<file path="src/rtl/cpu_ctx_pkg.sv">
// Context-switch encodings and defaults. The CPU uses the same constants to decode troca_contexto.
package cpu_ctx_pkg;

  typedef enum logic [2:0] {
    ST_IDLE,
    ST_RUN,
    ST_SWITCH,
    ST_IOSW,
    ST_KERNEL
  } ctx_state_e;

  localparam logic [1:0] CTX_SWITCH = 2'b11;
  localparam logic [1:0] CTX_NONE   = 2'b00;
  localparam int         QDEF_DFLT  = 100;

endpackage

</file>
<file path="src/rtl/context_switch_ctrl_quantum_counter.sv">
// Loadable, saturating down-counter that tracks the remaining quantum of the running process.
module quantum_counter #(
  parameter int          QW      = 16,
  parameter logic [QW-1:0] RST_VAL = '0
) (
  input  logic          clk,
  input  logic          reset,
  input  logic          load,
  input  logic [QW-1:0] load_val,
  input  logic          dec,
  output logic [QW-1:0] count,
  output logic          is_zero,
  output logic          is_one
);

  logic [QW-1:0] count_q, count_d;

  always_comb begin
    count_d = count_q;
    if (load)
      count_d = load_val;
    else if (dec && count_q != '0)
      count_d = count_q - QW'(1);
  end

  always_ff @(posedge clk or posedge reset) begin
    if (reset) count_q <= RST_VAL;
    else       count_q <= count_d;
  end

  assign count   = count_q;
  assign is_zero = (count_q == '0);
  assign is_one  = (count_q == QW'(1));

endmodule

</file>
<file path="src/rtl/context_switch_ctrl.sv">
// Quantum-based preemption and IO-switch request generator that sits beside the CPU.
module context_switch_ctrl
  import cpu_ctx_pkg::*;
#(
  parameter int QW   = 16,
  parameter int QDEF = QDEF_DFLT,
  parameter int SCW  = 8
) (
  input  logic           clk,
  input  logic           reset,
  input  logic           enable,
  input  logic           instr_retired,
  input  logic           io_instr,
  input  logic           ctx_return,
  input  logic           quantum_load,
  input  logic [QW-1:0]  quantum_in,
  output logic [1:0]     troca_contexto,
  output logic           io_contexto,
  output logic           in_kernel,
  output logic [QW-1:0]  quantum_left,
  output logic [SCW-1:0] switch_count
);

  ctx_state_e     state_q, state_d;
  logic [QW-1:0]  quantum_reg_q, quantum_reg_d;
  logic [1:0]     troca_q, troca_d;
  logic           io_q, io_d;
  logic           in_kernel_q, in_kernel_d;
  logic [SCW-1:0] switch_count_q, switch_count_d;

  logic          q_ld, q_dec, q_zero, q_one;
  logic [QW-1:0] q_ld_val;

  quantum_counter #(.QW(QW), .RST_VAL(QW'(QDEF))) u_qcnt (
    .clk      (clk),
    .reset    (reset),
    .load     (q_ld),
    .load_val (q_ld_val),
    .dec      (q_dec),
    .count    (quantum_left),
    .is_zero  (q_zero),
    .is_one   (q_one)
  );

  always_comb begin
    state_d       = state_q;
    q_ld          = 1'b0;
    q_dec         = 1'b0;
    // A load arriving together with a resume takes effect immediately.
    q_ld_val      = quantum_load ? quantum_in : quantum_reg_q;
    quantum_reg_d = quantum_load ? quantum_in : quantum_reg_q;
    case (state_q)
      ST_IDLE: begin
        if (enable) begin
          state_d = ST_RUN;
          q_ld    = 1'b1;
        end
      end
      ST_RUN: begin
        q_dec = instr_retired && !q_zero;
        q_ld  = quantum_load;
        // IO beats disable beats expiry; a quantum load cancels a same-cycle expiry.
        if (io_instr)
          state_d = ST_IOSW;
        else if (!enable)
          state_d = ST_IDLE;
        else if (!quantum_load && quantum_reg_q != '0 && q_one && instr_retired)
          state_d = ST_SWITCH;
      end
      ST_SWITCH, ST_IOSW: state_d = ST_KERNEL;
      ST_KERNEL: begin
        if (ctx_return) begin
          state_d = ST_RUN;
          q_ld    = 1'b1;
        end
      end
      default: state_d = ST_IDLE;
    endcase

    troca_d        = (state_d == ST_SWITCH) ? CTX_SWITCH : CTX_NONE;
    io_d           = (state_d == ST_IOSW);
    in_kernel_d    = (state_d == ST_KERNEL);
    switch_count_d = switch_count_q + SCW'((state_d == ST_SWITCH) || io_d);
  end

  always_ff @(posedge clk or posedge reset) begin
    if (reset) begin
      state_q        <= ST_IDLE;
      quantum_reg_q  <= QW'(QDEF);
      troca_q        <= CTX_NONE;
      io_q           <= 1'b0;
      in_kernel_q    <= 1'b0;
      switch_count_q <= '0;
    end else begin
      state_q        <= state_d;
      quantum_reg_q  <= quantum_reg_d;
      troca_q        <= troca_d;
      io_q           <= io_d;
      in_kernel_q    <= in_kernel_d;
      switch_count_q <= switch_count_d;
    end
  end

  assign troca_contexto = troca_q;
  assign io_contexto    = io_q;
  assign in_kernel      = in_kernel_q;
  assign switch_count   = switch_count_q;

endmodule

</file>
<file path="config.mk">
export PLATFORM = asap7
export DESIGN_NAME = context_switch_ctrl
export DESIGN_NICKNAME = d
export VERILOG_FILES = /design/src/rtl/cpu_ctx_pkg.sv /design/src/rtl/context_switch_ctrl_quantum_counter.sv /design/src/rtl/context_switch_ctrl.sv
export SDC_FILE = /design/constraint.sdc
export NUM_CORES = 1
export LEC_CHECK = 0
export ABC_CLOCK_PERIOD_IN_PS = 580
export BUFFER_PORTS_ARGS = -buffer_cell BUFx4_ASAP7_75t_R
export CAP_MARGIN = 40
export CORE_MARGIN = 1
export CORE_UTILIZATION = 35
export CORNER = TC
export DETAILED_ROUTE_END_ITERATION = 12
export GPL_TIMING_DRIVEN = 0
export SLEW_MARGIN = 10
export SYNTH_ARGS = -nofsm -noshare
export SYNTH_HDL_FRONTEND = slang
export SYNTH_SLANG_ARGS = --single-unit
</file>
<file path="constraint.sdc">
# times in ps, capacitances in fF
create_clock -name clk -period 580 [get_ports clk]
set_input_delay 116 -clock clk [delete_from_list [all_inputs] [get_ports clk]]
set_output_delay 116 -clock clk [all_outputs]
set_load 1 [all_outputs]
</file>
### Yosys cells after proc, flatten, opt, wreduce, memory -nomap -nowiden

Cells that the tools add are included.

* reductions and logical operators: 14
* add/sub/neg operators: 2
* muxes and demuxes: 14
* equal/unequal tests: 8

Operators with widths (count)
* $mux 16: 3
* $reduce_bool 16->1: 2
* $eq 16x1->1 const B: 1
* $logic_not 16->1: 1
* $sub 16x1->16 const B: 1
* $mux 3: 5
* $eq 3x2->1 const B: 4
* $pmux 3 s4: 1
* $add 8x1->8: 1
* $eq 3x3->1 const B: 2
* $logic_and 1x1->1: 5
* $eq 3x1->1 const B: 1
* $logic_not 3->1: 1
* $mux 1: 3
* $pmux 1 s3: 1
* $logic_not 1->1: 2
* $mux 2: 1
* $reduce_bool 2->1: 1
* $reduce_or 2->1: 1
* $logic_or 1x1->1: 1

* output and inout port bits: 28
* input port bits: 23
* logic and storage cells: 45
* flip-flop bits (word level): 47

### Logic depth before layout (Yosys ltp)

Gate-level depths: netlist (run 1).

* depth in word-level cells: 11
* gate-level depth with buffers: 8
* mapped depth without buffers: 6

### Modules after synthesis

Synthesis (run 1) repeated with hierarchy kept, for this count alone.

* cell total of the unflattened synthesis: 276
* area total of the unflattened synthesis: 39.468 sq um

By module, submodules not included
* quantum_counter: times used 1, cells each 148, seq. area each 6.065 sq um, area an instance 20.062 sq um
* context_switch_ctrl: times used 1, cells each 128, seq. area each 10.993 sq um, area an instance 19.406 sq um

### Worst setup path before layout (run 1)

OpenSTA, ideal clock, no wires.

* path kind: input -> register
* start: in instr_retired
* end: reg u_qcnt.count_q[4], in the netlist u_qcnt.count[4]
* setup time: 8.5 ps
* cell stages on the path: 6
* required time: 571.5 ps
* buffers on the path: 1
* arrival time: 307.3 ps
* setup slack: 264.1 ps
* cell sequence: AND4x1 > OA211x2 > BUFx2 > AND4x2 > XNOR2x2 > AO21x1

* longest elaborated chain between the ends: 4

Ends and longest elaborated chain
* from (decl): RTL line context_switch_ctrl.sv:12 `input logic instr_retired,`
* $logic_and 1x1->1: RTL line context_switch_ctrl.sv:60 `q_dec = instr_retired && !q_zero;`
* $mux 1: RTL line context_switch_ctrl.sv:52 `case (state_q)`
* $logic_and 1x1->1: RTL line context_switch_ctrl_quantum_counter.sv:22 `else if (dec && count_q != '0)`
* $reduce_bool 2->1 (no line)
* to (signal assigned): RTL line context_switch_ctrl_quantum_counter.sv:28 `else count_q <= count_d;`
* to (decl): RTL line context_switch_ctrl_quantum_counter.sv:16 `logic [QW-1:0] count_q, count_d;`

Every way passes these cells.
A chain may end at the register's enable or synchronous reset.

### Worst setup path after layout (run 1)

* start: reg u_qcnt.count_q[2], in the netlist u_qcnt.count[2]
* end: out quantum_left[2]

RTL lines
* to (decl): RTL line context_switch_ctrl.sv:20 `output logic [QW-1:0] quantum_left,`

No word-level cell between the ends.

==> run metrics, run 1 <==
DR WL/cell=approximately 1.7 um; total setup buffers inserted after CTS=0; # setup viols final=0; # diodes=0; fin cells=just over 400; Worst slew margin=slightly above 80%; Clock Path Buffers=2; vias per inst=~6; Synth Cell Area=about 35 um^2; H-tree depth=2; hpwl dp=565 um; clk slew on worst S/H paths=45 ps; top cell family by delay on the critical path=flip-flops; chip width=approximately 12 um; overall routed net length=approximately 700 um; vias in the first global route=between 2000 and 2500; Clock Latency Late Sink=roughly 58 ps; # hold bufs at CTS=0; Yosys reg bits=between 40 and 50; Pwr Density=roughly 9200 nW/um^2; DRC viols=0; worst-margin pin slew=around 57 ps; Critical R2R Launch=u_qcnt.count[3]; slowest cell on the critical path=DFFASRHQNx1; Layout Utilization=a little under half; Placement Setup Slack=around 230 ps; root buf cell=BUFx2; worst-path fanout max=5; Placed Cells=between 400 and 500; Syn Inst Count=between 200 and 250; sequential share of the synthesized area=about 48%; Netlist cell types=30; Port Buf Inserts=50; CP startpoint=u_qcnt.count[2]; Fill cells=roughly 530; # nets final=~370; Worst EP required=around 460 ps; Critical Path Start Type=flop; hold path startpoint=switch_count[2]; Pleak=30.4 nW; Total GRT Usage=between 5 and 6%; row cnt=36; Fmax=approximately 3.2 GHz; I/O pin cnt=around 50; DR vias=roughly 2400; DRT Pass-1 Iters=3; core area=slightly below 100 um^2; period utilization=a little over half; global-route wire length before repair=about 1.1 mm; PnR worst setup slack=about 270 ps; total grt overflow=0; DR iter-0 viols=55; CTS buffer count=5; Synth warnings=1; Final Hold Viols=0; Initial Utilization=between 30% and 40%; RSZ-0062 raised after global routing=false; post-layout minimum cycle time=between 300 and 400 ps; peak supply drop=approximately 3 mV; CP endpoint kind=output port; die area=approximately 140 um^2; CTS tree=done; area grow syn2layout=29.0%; skew final=roughly 6.7 ps; share of cells above drive strength 1=31.5%; Slew Limit Fails=0; Post-Syn Area per Cell=0.148 um^2; setup_tns=0 ps; GPL Wtd Cong=around 0.53; die height=12.0 um; largest net degree at the start of global routing=19; status=finished clean; buffers plus inverters on the worst setup path=2; # resized after CTS=0; WP data arrival=between 150 and 200 ps; max-cap check violation count=0; slowest stage delay, CP=about 80 ps; post-route ant nets=0; Worst Hold Class=flop to flop; Worst Path Class, Setup=flop to output port; CP cell instances=INVx1 > BUFx4; # clock sinks=45; Total Power Consumption=417 uW
## power breakdown
group,leakage (nW),total [mW],switching (mW),internal [mW]
clock network,0.614,0.0437,0.0314,0.0124
registers,7.75,0.156,0.0302,0.126
logic,22.0,0.217,0.0939,0.123
total,30.4,0.417,0.155,0.261
## synthesized netlist by cell type
master | instances | share of area (%)
AND2x2 | 9 | 2.2
AND3x1 | 19 | 4.7
AND3x4 | 1 | 0.58
AND4x1 | 11 | 3.2
AND4x2 | 1 | 0.33
AND5x1 | 3 | 0.99
AND5x2 | 2 | 1.7
AO21x1 | 36 | 8.9
AO32x1 | 1 | 0.33
AOI21x1 | 2 | 0.66
BUFx2 | 8 | 1.7
BUFx3 | 1 | 0.25
BUFx6f | 2 | 0.83
DFFASRHQNx1 | 45 | 48
INVx1 | 36 | 4.5
NAND2x1 | 7 | 1.7
NAND3x1 | 2 | 0.91
NOR2x1 | 16 | 4.0
NOR3x1 | 1 | 0.45
OA211x2 | 2 | 0.66
OA21x2 | 4 | 1.2
OA31x2 | 1 | 0.62
OAI21x1 | 3 | 0.99
OR2x2 | 1 | 0.25
OR3x1 | 3 | 0.74
OR4x1 | 2 | 0.58
OR5x1 | 1 | 0.33
TIEHIx1 | 1 | 0.12
XNOR2x1 | 3 | 1.5
XNOR2x2 | 15 | 6.8
## layout make-up
cell class / count / area, um^2 / share of cell area, %
inverters: 36 / 1.59 / 3.49
clock buffers: 6 / 0.437 / 0.962
well taps: 72 / 2.10 / 4.62
clock inverters: 2 / 0.175 / 0.385
plain buffers: 11 / 0.962 / 2.12
repair buffers: 52 / 5.57 / 12.2
multi-input cells: 146 / 15.6 / 34.4
flip-flops and latches: 45 / 17.1 / 37.5
tie cells: 45 / 1.97 / 4.33
## worst register-to-register path, stage by stage, from the launching register on
cell and delay [ps]:
DFFASRHQNx1 82, AND5x2 51, AND5x2 46, OA21x2 27, AO21x1 22, BUFx6f 19
AND3x4 29, XNOR2x1 21
## layout by cell type (no fill, tap or decap), drive strengths merged
master	n
BUF	69
DFFASRHQN	45
TIEHI	45
INV	38
AO21	36
AND3	20
XNOR2	18
NOR2	16
AND4	12
AND2	9
NAND2	7
AND5	5
OA21	4
OAI21	3
OR3	3
NAND3	2
OA211	2
AOI21	2
OR4	2
NOR3	1
OA31	1
OR2	1
OR5	1
AO32	1
## cell families (layout without fill, tap and decap cells)
family | after synthesis | after routing | synth area share (%)
AOI/OAI and AO/OA | 49 | 49 | 13.4
buffers and inverters | 47 | 107 | 7.19
and+or+nand+nor | 79 | 79 | 22.7
DFF | 45 | 45 | 48.4
xor gates and xnor gates | 18 | 18 | 8.31
other | 1 | 45 | 0.124
## layer usage
layer	vias to the layer above	GRT usage, %	routed length [um]
M7	-	0	0
M6	0	0	0
M5	0	2.08	25
M4	27	1.79	44
M3	105	11.4	331
M2	1355	13.9	296
M1	950	-	-
## metrics by stage
stage	hold WS [ps]	area, um^2
3_5_place_dp	62.6	44.9
5_1_grt	61.6	45.5
2_1_floorplan	59.9	37.2
6_report	60.3	45.5
3_3_place_gp	62.3	44.4
4_1_cts	60.8	45.5
## final timing paths
path,to,cells past startpoint,slack [ps]
setup / recovery,quantum_left[2],2,265
hold / removal,switch_count[2],1,60
setup reg to reg,switch_count[2],7,266
hold reg to reg,switch_count[2],1,60
max in group asynchronous,quantum_reg_q[2],4,401
min in group asynchronous,switch_count[2],2,65
## sequential cells by signal, summed over array words and instances (netlist names)
signal,count
io_contexto,1
u_qcnt.count,16
troca_contexto,1
switch_count,8
in_kernel,1
quantum_reg_q,16
state_q,2
(Power assumes the default switching activity.)
==> run 2: changes to the inputs <==
ABC_CLOCK_PERIOD_IN_PS = 320   (was 580)
clock period = 320 ps   (was 580 ps; I/O delays follow)
==> run 2 against run 1 <==
  * Flip-flop and latch count stayed put
  * Hold slack worse by 47 ps
  * Critical path depth is 5 higher
  * Utilization is 0.090 points higher
  * First-iteration DRC count is 20% higher
  * Register-to-register slack worse by 260 ps
  * Total power is 82% higher
  * Die area stayed put
  * Largest cell class unchanged
  * Largest power group unchanged
  * Highest routed layer unchanged
==> run metrics, run 2 (synthesis gave the netlist of run 1 again) <==
setup_tns=0 ps (unchanged); global-route wire length before repair=1.11 mm (unchanged); share of cells above drive strength 1=31.7% (was 31.5%); CTS buffer count=5 (unchanged); Combinational Power Share=52.2% (was 52.0%); root buf cell=BUFx2 (unchanged); Slew Limit Fails=0 (unchanged); Pwr Density=16600 nW/um^2 (was 9160 nW/um^2); worst r2r path cells=7 (unchanged); buffers plus inverters on the worst setup path=1 (was 2); Layout Utilization=46.9% (was 46.8%); DRT Pass-1 Iters=3 (unchanged); capturing point of the worst reg2reg path=switch_count[2] (unchanged); Clock Latency Late Sink=58 ps (about the same); hpwl dp=565 um (unchanged); status=finished clean (unchanged); Final Hold Viols=0 (unchanged); Pleak=30.5 nW (was 30.4 nW); internal power=475 uW (was 261 uW); fin cells=416 (was 415); worst-margin pin slew=56.6 ps (was 56.5 ps); DR iter-0 viols=66 (was 55); vias in the first global route=2294 (unchanged); CTS tree=done (unchanged); area grow syn2layout=29.2% (was 29.0%); post-route ant nets=0 (unchanged); Total GRT Usage=5.95% (unchanged); die height=12.0 um (unchanged); Fmax=about 3.2 GHz; DR WL/cell=1.68 um (about the same); commonest non-fill, non-tap cell in the layout=BUFx4 (unchanged); vias per inst=5.89 (was 5.87); worst-path fanout max=4 (was 5); # hold bufs at CTS=0 (unchanged); overall routed net length=698 um (was 697 um); Initial Utilization=36.3% (unchanged); largest net degree at the start of global routing=19 (unchanged); Worst slew margin=82.3% (about the same); core area=97.1 um^2 (unchanged); cell mode on critical path=AND5x2; skew final=6.85 ps (was 6.74 ps); Worst Path Class, Setup=flop to flop (was flop to output port); DRC viols=0 (unchanged); crit path to=switch_count[2] (was quantum_left[2]); Sw Pwr=282 uW (was 155 uW); CP startpoint=u_qcnt.count[4] (was u_qcnt.count[2]); Reg2Reg Setup Slack=7 ps (was 266 ps); total grt overflow=0 (unchanged); slowest cell on the critical path=DFFASRHQNx1 (unchanged); peak supply drop=5.43 mV (was 2.99 mV); # nets final=366 (was 365); Reg power frac=37.3% (was 37.5%); CP cell instances=AND5x2 > AND5x2 > OA21x2 > AO21x1 > BUFx6f > AND3x4 > XNOR2x1 (was INVx1 > BUFx4); period utilization=between 90% and 100%; WP data arrival=352 ps (was 199 ps); Worst path depth=7 (was 2); Worst Hold Class=primary input to async pin (was flop to flop); clk slew on worst S/H paths=45 ps (about the same); row cnt=36 (unchanged); # diodes=0 (unchanged); Sw Ratio=37.2% (was 37.3%); # resized after CTS=0 (unchanged); Critical Path Start Type=flop (unchanged); max-cap check violation count=0 (unchanged); die area=145 um^2 (unchanged); total setup buffers inserted after CTS=0 (unchanged); # clock sinks=45 (unchanged); GPL Wtd Cong=0.530 (unchanged); I/O pin cnt=51 (unchanged); Clk pwr share=10.4% (was 10.5%); Critical R2R Launch=u_qcnt.count[4] (was u_qcnt.count[3]); Placed Cells=407 (unchanged); chip width=12.0 um (unchanged); # setup viols final=0 (unchanged); Port Buf Inserts=50 (unchanged); slowest stage delay, CP=79 ps (was 82 ps); commonest non-fill, non-tap cells in the layout=50 x BUFx4, 45 x DFFASRHQNx1, 45 x TIEHIx1 (unchanged); RSZ-0062 raised after global routing=false (unchanged); CP endpoint kind=flop (was output port); H-tree depth=2 (unchanged); top cell family by delay on the critical path=simple AND/OR/NAND/NOR gates (was flip-flops); DR vias=2449 (was 2437); worst-case hold slack=12.9 ps (was 60.3 ps); Clock Path Buffers=2 (unchanged); post-layout minimum cycle time=roughly 310 ps; Worst EP required=359 ps (was 464 ps)
run 2: how the worst min path moves through the flow:
stage / cells past startpoint / slack, ps / startpoint / endpoint
4_1_cts: 2 / 13 / reset / switch_count[2]
3_5_place_dp: 1 / 63 / switch_count[2] / switch_count[2]
6_report: 2 / 13 / reset / switch_count[2]
5_1_grt: 2 / 10 / reset / switch_count[2]
3_3_place_gp: 1 / 62 / switch_count[2] / switch_count[2]
2_1_floorplan: 1 / 60 / switch_count[2] / switch_count[2]
run 2: power groups by stage:
stage          Sequential, mW  Combinational, mW  Clock [mW]
6_report                0.283              0.396      0.0792
5_1_grt                 0.289              0.417      0.0859
4_1_cts                 0.283              0.397      0.0810
3_5_place_dp            0.289              0.396           0
3_3_place_gp            0.289              0.392           0
2_1_floorplan           0.282              0.279           0
run 2: routing by layer:
metal  vias up  track usage [%]  routed length, um
M7           -                0                  0
M6           0                0                  0
M5           0             2.08                 25
M4          27             1.79                 45
M3         109             11.4                332
M2        1361             13.9                294
M1         952                -                  -
run 2: through the flow:
step | total power [mW] | area, um^2 | setup WS (ps)
floorplan | 0.561 | 37.2 | 17.3
global placement | 0.681 | 44.4 | 0.870
detailed placement | 0.685 | 44.9 | 9.56
CTS | 0.762 | 45.5 | 6.54
global route | 0.791 | 45.6 | 1.77
finish | 0.758 | 45.6 | 7.45
run 2: layout make-up:
class                      count  area, um^2
multi-input combinational    146        15.6
timing repair buffer          53        5.66
tie                           45        1.97
clock inverter                 2       0.175
buffer                        11       0.962
inverter                      36        1.59
tap                           72        2.10
sequential                    45        17.1
clock buffer                   6       0.437
fill                         525        51.5
==> run 3: changes to the inputs <==
CORE_UTILIZATION = 56   (was 35)
PLACE_DENSITY = 0.81   (was unset)
REMOVE_ABC_BUFFERS = 1   (was unset)
==> run 3 against run 2 <==
  * Die area fell by 32%
  * Total power rose by 0.49%
  * Clock power rose by 5.3%
  * Routed wire length fell by 11%
  * Register-to-register slack improved by 3 ps
  * Sequential share of layout area rose by 0.81 points
  * Hold slack improved by 10 ps
  * Combinational power fell by 1%
  * Clock-buffer cell count rose by 1
==> run metrics, run 3 (synthesis gave the netlist of run 1 again) <==
status=finished clean (unchanged); Fmax=3.23 GHz (was 3.20 GHz); row cnt=29 (was 36); Clock Path Buffers=2 (unchanged); PnR worst setup slack=9.97 ps (was 7.45 ps); global-route wire length before repair=1.03 mm (was 1.11 mm); post-layout minimum cycle time=310 ps (was 313 ps); # diodes=0 (unchanged); DRC viols=0 (unchanged); # nets final=358 (was 366); CTS buffer count=5 (unchanged); H-tree depth=2 (unchanged); skew final=6.48 ps (was 6.85 ps); DR WL/cell=1.58 um (was 1.68 um); DRT Pass-1 Iters=4 (was 3); I/O pin cnt=51 (unchanged); vias per inst=6.11 (was 5.89); total grt overflow=0 (unchanged); CTS tree=done (unchanged); root buf cell=BUFx2 (unchanged); Total Power Consumption=761 uW (was 758 uW); CP endpoint kind=flop (unchanged); Placement Setup Slack=-60.6 ps (was 9.56 ps); commonest non-fill, non-tap cells in the layout=50 x BUFx4, 45 x DFFASRHQNx1, 45 x TIEHIx1 (unchanged); setup_tns=0 ps (unchanged); post-route ant nets=0 (unchanged); Pwr Density=17100 nW/um^2 (was 16600 nW/um^2); Critical Path Start Type=flop (unchanged); worst-case hold slack=22.9 ps (was 12.9 ps); Worst slew margin=70.4% (was 82.3%); die height=9.94 um (was 12.0 um); vias in the first global route=2304 (was 2294); Worst Hold Class=primary input to async pin (unchanged); clk slew on worst S/H paths=43 ps (was 45 ps); GPL Wtd Cong=0.515 (was 0.530); Clock Latency Late Sink=57 ps (was 58 ps); Initial Utilization=57.1% (was 36.3%); commonest non-fill, non-tap cell in the layout=BUFx4 (unchanged); # hold bufs at CTS=0 (unchanged); area grow syn2layout=26.5% (was 29.2%); Final Hold Viols=0 (unchanged); Slew Limit Fails=0 (unchanged); worst-margin pin slew=94.8 ps (was 56.6 ps); DR iter-0 viols=43 (was 66); overall routed net length=621 um (was 698 um); chip width=9.94 um (was 12.0 um); RSZ-0062 raised after global routing=false (unchanged); share of cells above drive strength 1=30.7% (was 31.7%); # clock sinks=45 (unchanged); Pleak=29.7 nW (was 30.5 nW); max-cap check violation count=0 (unchanged); die area=98.7 um^2 (was 145 um^2); core area=61.7 um^2 (was 97.1 um^2); peak supply drop=3.41 mV (was 5.43 mV); largest net degree at the start of global routing=33 (was 19); Worst Path Class, Setup=flop to flop (unchanged); Total GRT Usage=8.18% (was 5.95%); WP data arrival=346 ps (was 352 ps); # setup viols final=0 (unchanged); period utilization=96.9% (was 97.7%); Port Buf Inserts=50 (unchanged); DR vias=2409 (was 2449); Worst EP required=356 ps (was 359 ps); hpwl dp=463 um (was 565 um); worst-path fanout max=4 (unchanged)
==> run 3: cell count changes in the layout (fill, tap and decap cells not counted), sizes merged <==
cell and change:
BUF -7, INV -1
==> run 3: metal layers <==
layer  part of all wire (%)  GRT usage [%]  vias to the layer above  routed length (um)
M1                        -              -                      935                   -
M2                       37           18.0                     1299                 230
M3                       48           15.9                      146                 301
M4                       10           3.14                       29                  62
M5                      4.2           3.19                        0                  26
M6                        0              0                        0                   0
M7                        0              0                        -                   0
==> run 3: repair_timing <==
| item | CTS | global route |
|---|---|---|
| endpoints found under the hold margin | 0 | 0 |
| setup buffers | 5 | 0 |
| gates resized for setup | 1 | 1 |
| pin swaps | 1 | 0 |
| endpoints found under the setup margin | 21 | 2 |
==> run 3: final cells by class <==
type                       count  area (um^2)
clock inverter                 1       0.0729
clock buffer                   7        0.612
sequential                    45         17.1
timing repair buffer          56         5.92
multi-input combinational    146         15.7
fill                         343         17.1
tap                           58         1.69
tie                           45         1.97
inverter                      36         1.59
==> run 3: worst paths after layout <==
check / depth (start not counted) / startpoint / endpoint / slack [ps]
worst min register to register: 1 / switch_count[2] / switch_count[2] / 63
max in group asynchronous: 3 / reset / quantum_reg_q[6] / 201
worst max-delay path: 6 / u_qcnt.count[4] / switch_count[2] / 10
min in group clk: 2 / enable / troca_contexto[0] / 29
worst min-delay path: 2 / reset / switch_count[4] / 23
worst max register to register: 6 / u_qcnt.count[4] / switch_count[2] / 10
==> run 3: through the flow <==
stage | util [%] | cells | cell area, um^2
after floorplan | - | 272 | 36.2
after global placement | 69.7 | 380 | 43.0
after detailed placement | 70.2 | 381 | 43.4
after CTS | 72.2 | 394 | 44.6
after global routing | 72.3 | 394 | 44.6
final | 72.3 | 394 | 44.6
==> run 3: report_power, final <==
group,total [mW],internal [mW],switching [mW]
clock,0.0834,0.0307,0.0527
sequential,0.286,0.228,0.0579
combinational,0.392,0.223,0.168
==> run 3: worst max-delay path, cell delays in order, from the launching register on <==
cell,delay (ps)
DFFASRHQNx1,77
AND5x2,51
AND5x2,45
OA21x2,26
AO21x1,34
AND3x4,35
XNOR2x1,22
